### config.mk
export PLATFORM = ihp-sg13g2
export DESIGN_NAME = hy_sram_port_arbiter
export DESIGN_NICKNAME = d
export VERILOG_FILES = /design/src/rtl/hy_sram_port_arbiter_pkg.sv /design/src/rtl/hy_sram_port_arbiter_arb2.sv /design/src/rtl/hy_sram_port_arbiter.sv
export SDC_FILE = /design/constraint.sdc
export NUM_CORES = 1
export LEC_CHECK = 0
export BUFFER_PORTS_ARGS = -buffer_cell sg13g2_buf_4
export CORE_MARGIN = 20
export CORE_UTILIZATION = 47
export DETAILED_ROUTE_END_ITERATION = 10
export GPL_ROUTABILITY_DRIVEN = 0
export MAX_ROUTING_LAYER = Metal4
export PLACE_DENSITY = 0.83
export RECOVER_POWER = 50
export SETUP_SLACK_MARGIN = 0.05
export SYNTH_ARGS = -nofsm -noshare
export SYNTH_HDL_FRONTEND = slang
export SYNTH_SLANG_ARGS = --single-unit
### constraint.sdc
create_clock -name clk -period 0.88 [get_ports clk]
set_input_delay 0.132 -clock clk [delete_from_list [all_inputs] [get_ports clk]]
set_output_delay 0.132 -clock clk [all_outputs]
set_load 0.01 [all_outputs]
### src/rtl/hy_sram_port_arbiter_pkg.sv
// Shared constants and the pipeline tag for the two-port SRAM arbiter.
package hy_sram_pkg;

  localparam int SRAM_ADDR_W = 10;
  localparam int SRAM_DATA_W = 32;

  localparam logic PORT_IFETCH = 1'b0;
  localparam logic PORT_LSU    = 1'b1;

  typedef struct packed {
    logic valid;
    logic port;
    logic we;
  } pipe_tag_t;

  localparam pipe_tag_t TAG_IDLE = '{valid: 1'b0, port: 1'b0, we: 1'b0};

endpackage

### src/rtl/hy_sram_port_arbiter_arb2.sv
// Two-way grant logic: round-robin or fixed priority with a port-0 starvation guard.
module hy_arb2 #(
  parameter int PRIORITY_MODE = 0,
  parameter int STARVE_LIMIT  = 4
) (
  input  logic       clk,
  input  logic       reset_n,
  input  logic [1:0] req_valid,
  input  logic       accept,
  output logic [1:0] grant
);

  localparam logic [3:0] LIMIT = 4'(STARVE_LIMIT);

  logic       last_grant_q, last_grant_d;
  logic [3:0] starve_cnt_q, starve_cnt_d;
  logic       conflict;

  always_comb begin
    conflict     = &req_valid;
    grant        = req_valid;
    last_grant_d = last_grant_q;
    starve_cnt_d = starve_cnt_q;

    if (conflict) begin
      if (PRIORITY_MODE == 0) begin
        grant = last_grant_q ? 2'b01 : 2'b10;
      end else begin
        grant = (starve_cnt_q == LIMIT) ? 2'b01 : 2'b10;
      end
    end

    if (accept) begin
      last_grant_d = grant[1];
    end

    // Counter only tracks consecutive port-0 losses while port 0 keeps asking.
    if (PRIORITY_MODE != 0) begin
      if (!req_valid[0] || (accept && grant[0])) begin
        starve_cnt_d = 4'd0;
      end else if (accept && conflict) begin
        starve_cnt_d = starve_cnt_q + 4'd1;
      end
    end
  end

  always_ff @(posedge clk or negedge reset_n) begin
    if (!reset_n) begin
      last_grant_q <= 1'b1;
      starve_cnt_q <= 4'd0;
    end else begin
      last_grant_q <= last_grant_d;
      starve_cnt_q <= starve_cnt_d;
    end
  end

endmodule

### src/rtl/hy_sram_port_arbiter.sv
// Shares one synchronous single-port SRAM between instruction fetch (port 0) and load/store (port 1).
module hy_sram_port_arbiter
  import hy_sram_pkg::*;
#(
  parameter int ADDR_W        = SRAM_ADDR_W,
  parameter int DATA_W        = SRAM_DATA_W,
  parameter int PRIORITY_MODE = 0,
  parameter int STARVE_LIMIT  = 4
) (
  input  logic              clk,
  input  logic              reset_n,

  input  logic              p0_req_valid,
  output logic              p0_req_ready,
  input  logic              p0_req_we,
  input  logic [ADDR_W-1:0] p0_req_addr,
  input  logic [DATA_W-1:0] p0_req_wdata,
  output logic              p0_rsp_valid,
  output logic [DATA_W-1:0] p0_rsp_rdata,

  input  logic              p1_req_valid,
  output logic              p1_req_ready,
  input  logic              p1_req_we,
  input  logic [ADDR_W-1:0] p1_req_addr,
  input  logic [DATA_W-1:0] p1_req_wdata,
  output logic              p1_rsp_valid,
  output logic [DATA_W-1:0] p1_rsp_rdata,

  output logic              sram_we,
  output logic [ADDR_W-1:0] sram_addr,
  output logic [DATA_W-1:0] sram_data_in,
  input  logic [DATA_W-1:0] sram_data_out,

  output logic              busy
);

  logic [1:0]        grant;
  logic              accept;
  logic              win_we;
  logic [ADDR_W-1:0] win_addr;
  logic [DATA_W-1:0] win_wdata;
  logic [DATA_W-1:0] rsp_data;

  pipe_tag_t         s1_q, s1_d, s2_q, s2_d;
  logic              sram_we_q, sram_we_d;
  logic [ADDR_W-1:0] sram_addr_q, sram_addr_d;
  logic [DATA_W-1:0] sram_data_in_q, sram_data_in_d;

  hy_arb2 #(
    .PRIORITY_MODE (PRIORITY_MODE),
    .STARVE_LIMIT  (STARVE_LIMIT)
  ) u_arb (
    .clk       (clk),
    .reset_n   (reset_n),
    .req_valid ({p1_req_valid, p0_req_valid}),
    .accept    (accept),
    .grant     (grant)
  );

  // Ready is forced low during reset so nothing appears accepted while flops are held.
  assign p0_req_ready = grant[0] & reset_n;
  assign p1_req_ready = grant[1] & reset_n;
  assign accept       = p0_req_ready | p1_req_ready;

  always_comb begin
    win_we    = p1_req_ready ? p1_req_we    : p0_req_we;
    win_addr  = p1_req_ready ? p1_req_addr  : p0_req_addr;
    win_wdata = p1_req_ready ? p1_req_wdata : p0_req_wdata;

    s1_d           = TAG_IDLE;
    s1_d.valid     = accept;
    s1_d.port      = p1_req_ready ? PORT_LSU : PORT_IFETCH;
    s1_d.we        = win_we;
    s2_d           = s1_q;
    sram_we_d      = accept & win_we;
    sram_addr_d    = accept ? win_addr : sram_addr_q;
    sram_data_in_d = accept ? win_wdata : sram_data_in_q;
  end

  always_ff @(posedge clk or negedge reset_n) begin
    if (!reset_n) begin
      s1_q           <= TAG_IDLE;
      s2_q           <= TAG_IDLE;
      sram_we_q      <= 1'b0;
      sram_addr_q    <= '0;
      sram_data_in_q <= '0;
    end else begin
      s1_q           <= s1_d;
      s2_q           <= s2_d;
      sram_we_q      <= sram_we_d;
      sram_addr_q    <= sram_addr_d;
      sram_data_in_q <= sram_data_in_d;
    end
  end

  assign sram_we      = sram_we_q;
  assign sram_addr    = sram_addr_q;
  assign sram_data_in = sram_data_in_q;

  // SRAM read data lines up with the S2 tag; writes are acknowledged with zero data.
  assign rsp_data     = s2_q.we ? '0 : sram_data_out;
  assign p0_rsp_valid = s2_q.valid & (s2_q.port == PORT_IFETCH);
  assign p1_rsp_valid = s2_q.valid & (s2_q.port == PORT_LSU);
  assign p0_rsp_rdata = p0_rsp_valid ? rsp_data : '0;
  assign p1_rsp_rdata = p1_rsp_valid ? rsp_data : '0;

  assign busy = p0_req_valid | p1_req_valid | s1_q.valid | s2_q.valid;

endmodule

==> metrics.txt <==
sequential share of the synthesized area 0.374; worst reg2reg startpoint u_arb.last_grant_q; Reg2Reg Depth 6; Comb pwr share 0.362; initial antenna violation count 0; skew final 0.00630 ns; CTS Buf Count 9; status finished with violations; Max H-tree Level 3; dpl hpwl 19200 um; CTS root buffer buf_4; CP required 0.75 ns; Post-Route WL 27400 um; Post-Syn Nets 553; First-pass DRT Iterations 4; XOR/XNOR Fraction of Synth Area 0; reg2reg setup slack -0.09 ns; IO Pins 234; Mapped Cells 431; drc violations 0; most common cell after layout, fill and taps aside buf_4; hold_ws 0.117 ns; first-pass GRT wire length 35100 um; gr usage total 0.177; WHS Path Cells 3; share of cells above drive strength 1 0.597; most frequent cells in the layout 213 x buf_4, 75 x buf_8, 55 x nor2_2, 54 x nand2b_1; vias in the first global route 4611; Inst Count DP 721; Clock Power Share 0.134; Routed WL per cell 36.5 um; post-synthesis register bit count 50; r2r endpoint sram_data_in[15]; CTS Hold Bufs 0; post-synthesis compound-gate area fraction 0.100; maxcap violations 0; Crit Path Max Fanout 8; post-synthesis simple-gate area fraction 0.417; mux cell area share after synthesis 0; Synth Cell Area 6550 um2; largest net degree at the start of global routing 9; P_sw 0.00172 W; Rows 30; TritonCTS sink count 50; sw frac 0.245; Slew Limit Fails 0; Final Cycle Share 1.26; Core ar. 13300 um2; Crit path arrival time 0.98 ns; chip width 158 um; Synth warnings 1; CP Class flip-flop to primary output; Layout Cells excl Fill 751; Mapped Avg Cell Area 15.2 um2; minimum clock period 1.11 ns; # Taps 0; sequential power share 0.503; Net count, final 869; worst IR drop on VDD 10500 uV; power per cell area 581 nW/um2; DIE HEIGHT 158 um; Critical Path End Type primary output; final setup violation count 126; RSZ-0062 raised after global routing yes; # diodes 0; main combinational cell family by area after synthesis simple AND/OR/NAND/NOR gates; post-route ant nets 0; class of the worst hold path primary input to flip-flop; effective utilization at floorplan 0.491; initial drt markers 420; Distinct cells, synth 20; worst hold path startpoint p1_req_we; GRT Residual Overflow 0; # port buffers 233; Vias 4825; internal power 0.00531 W; clk slew on worst S/H paths 0.05 ns; Slew HR 0.895; Clk Latency, worst-skew pair 0.24 ns; max-fanout violation count 0; Slew @ Worst Pin 0.262 ns; routed vias/inst 6.42; area grow syn2layout 84.9%; Achievable Freq 899 MHz; final setup margin -0.233 ns; failing checks setup timing; CTS tree done; Pleak 252 nW; WHS Endpoint sram_we; die area 25000 um2; Worst setup SP type flip-flop; maximum clock path buffer count 2; Hold Vio Cnt, Final 0
-- per-stage QoR --
step / util / setup slack, ns / total power (W) / TNS [ns] / cell area (um2)
final: 0.908 / -0.233 / 0.00703 / -17.11 / 12100
after global routing: 0.908 / -0.272 / 0.00725 / -22.27 / 12100
after CTS: 0.868 / -0.207 / 0.00674 / -11.37 / 11600
after detailed placement: 0.796 / -0.108 / 0.00557 / -2.17 / 10600
after global placement: 0.796 / -0.0210 / 0.00550 / -0.282 / 10600
after floorplan: - / 0.0881 / 0.00439 / 0 / 6550
-- power by group through the flow --
| stage | Clock [W] | Combinational (W) | Sequential [W] |
|---|---|---|---|
| global placement | 0 | 0.00196 | 0.00355 |
| floorplan | 0 | 0.000816 | 0.00357 |
| global route | 0.00103 | 0.00267 | 0.00355 |
| finish | 0.000944 | 0.00255 | 0.00354 |
| detailed placement | 0 | 0.00202 | 0.00355 |
| CTS | 0.000932 | 0.00228 | 0.00352 |
-- state kept, by name, summed over array words and instances, names as in the netlist --
register	flops
sram_addr	10
sram_we	1
s2_q	3
u_arb.last_grant_q	1
s1_q	3
sram_data_in	32
-- layout make-up --
class | count | area [um2]
Timing Repair Buffer | 357 | 5680
Multi-Input combinational cell | 323 | 3770
Sequential cell | 50 | 2450
Fill cell | 346 | 1230
Clock buffer | 9 | 131
Inverter | 6 | 39.9
Clock inverter | 6 | 32.7
-- worst max path at each step --
stage | start | endpoint | depth (start not counted)
global placement | p0_req_valid | sram_data_in[6] | 6
floorplan | u_arb.last_grant_q | sram_addr[0] | 5
global route | s2_q[1] | p0_rsp_rdata[26] | 5
finish | s2_q[0] | p0_rsp_rdata[27] | 5
CTS | s2_q[1] | p0_rsp_rdata[6] | 5
detailed placement | reset_n | sram_data_in[15] | 5
-- routing by layer --
metal	track usage	share of wire	routed length, um	up-vias
Metal3	0.206	0.45	12300	259
Metal1	-	-	-	2197
Metal2	0.315	0.50	13800	2369
Metal5	-	0	0	-
Metal4	0	0.048	1300	0
-- synth_stat cells --
cell type | number | area, um2
and2_1 | 1 | 9.07
a221oi_1 | 42 | 610
buf_4 | 5 | 72.6
nor4_1 | 42 | 457
o21ai_1 | 3 | 27.2
inv_2 | 3 | 21.8
inv_1 | 3 | 16.3
dfrbpq_1 | 50 | 2450
nand2b_1 | 76 | 689
nand2_1 | 5 | 36.3
nand3_1 | 1 | 9.07
nor3_2 | 38 | 621
buf_1 | 16 | 116
nor2_1 | 65 | 472
or4_1 | 1 | 14.5
a21oi_1 | 2 | 18.1
nor2b_1 | 43 | 390
nor3_1 | 4 | 36.3
buf_2 | 17 | 154
buf_8 | 14 | 330
-- kinds of logic after synthesis --
family                 Yosys count
AND/OR/NAND/NOR                276
buffers and inverters           58
flip-flops                      50
AO/OA/AOI/OAI                   47
-- critical path: stages, from the launching register on --
cell      delay, ns
dfrbpq_2       0.23
buf_8          0.10
buf_16         0.08
nand2b_2       0.14
nor2_2         0.10
buf_8          0.10
-- timing repair --
item	in CTS	in global routing
pin swaps	92	43
setup buffers	11	7
endpoints found under the setup margin	104	113
resized for setup	102	84
Power figures use the tool's default switching activity.
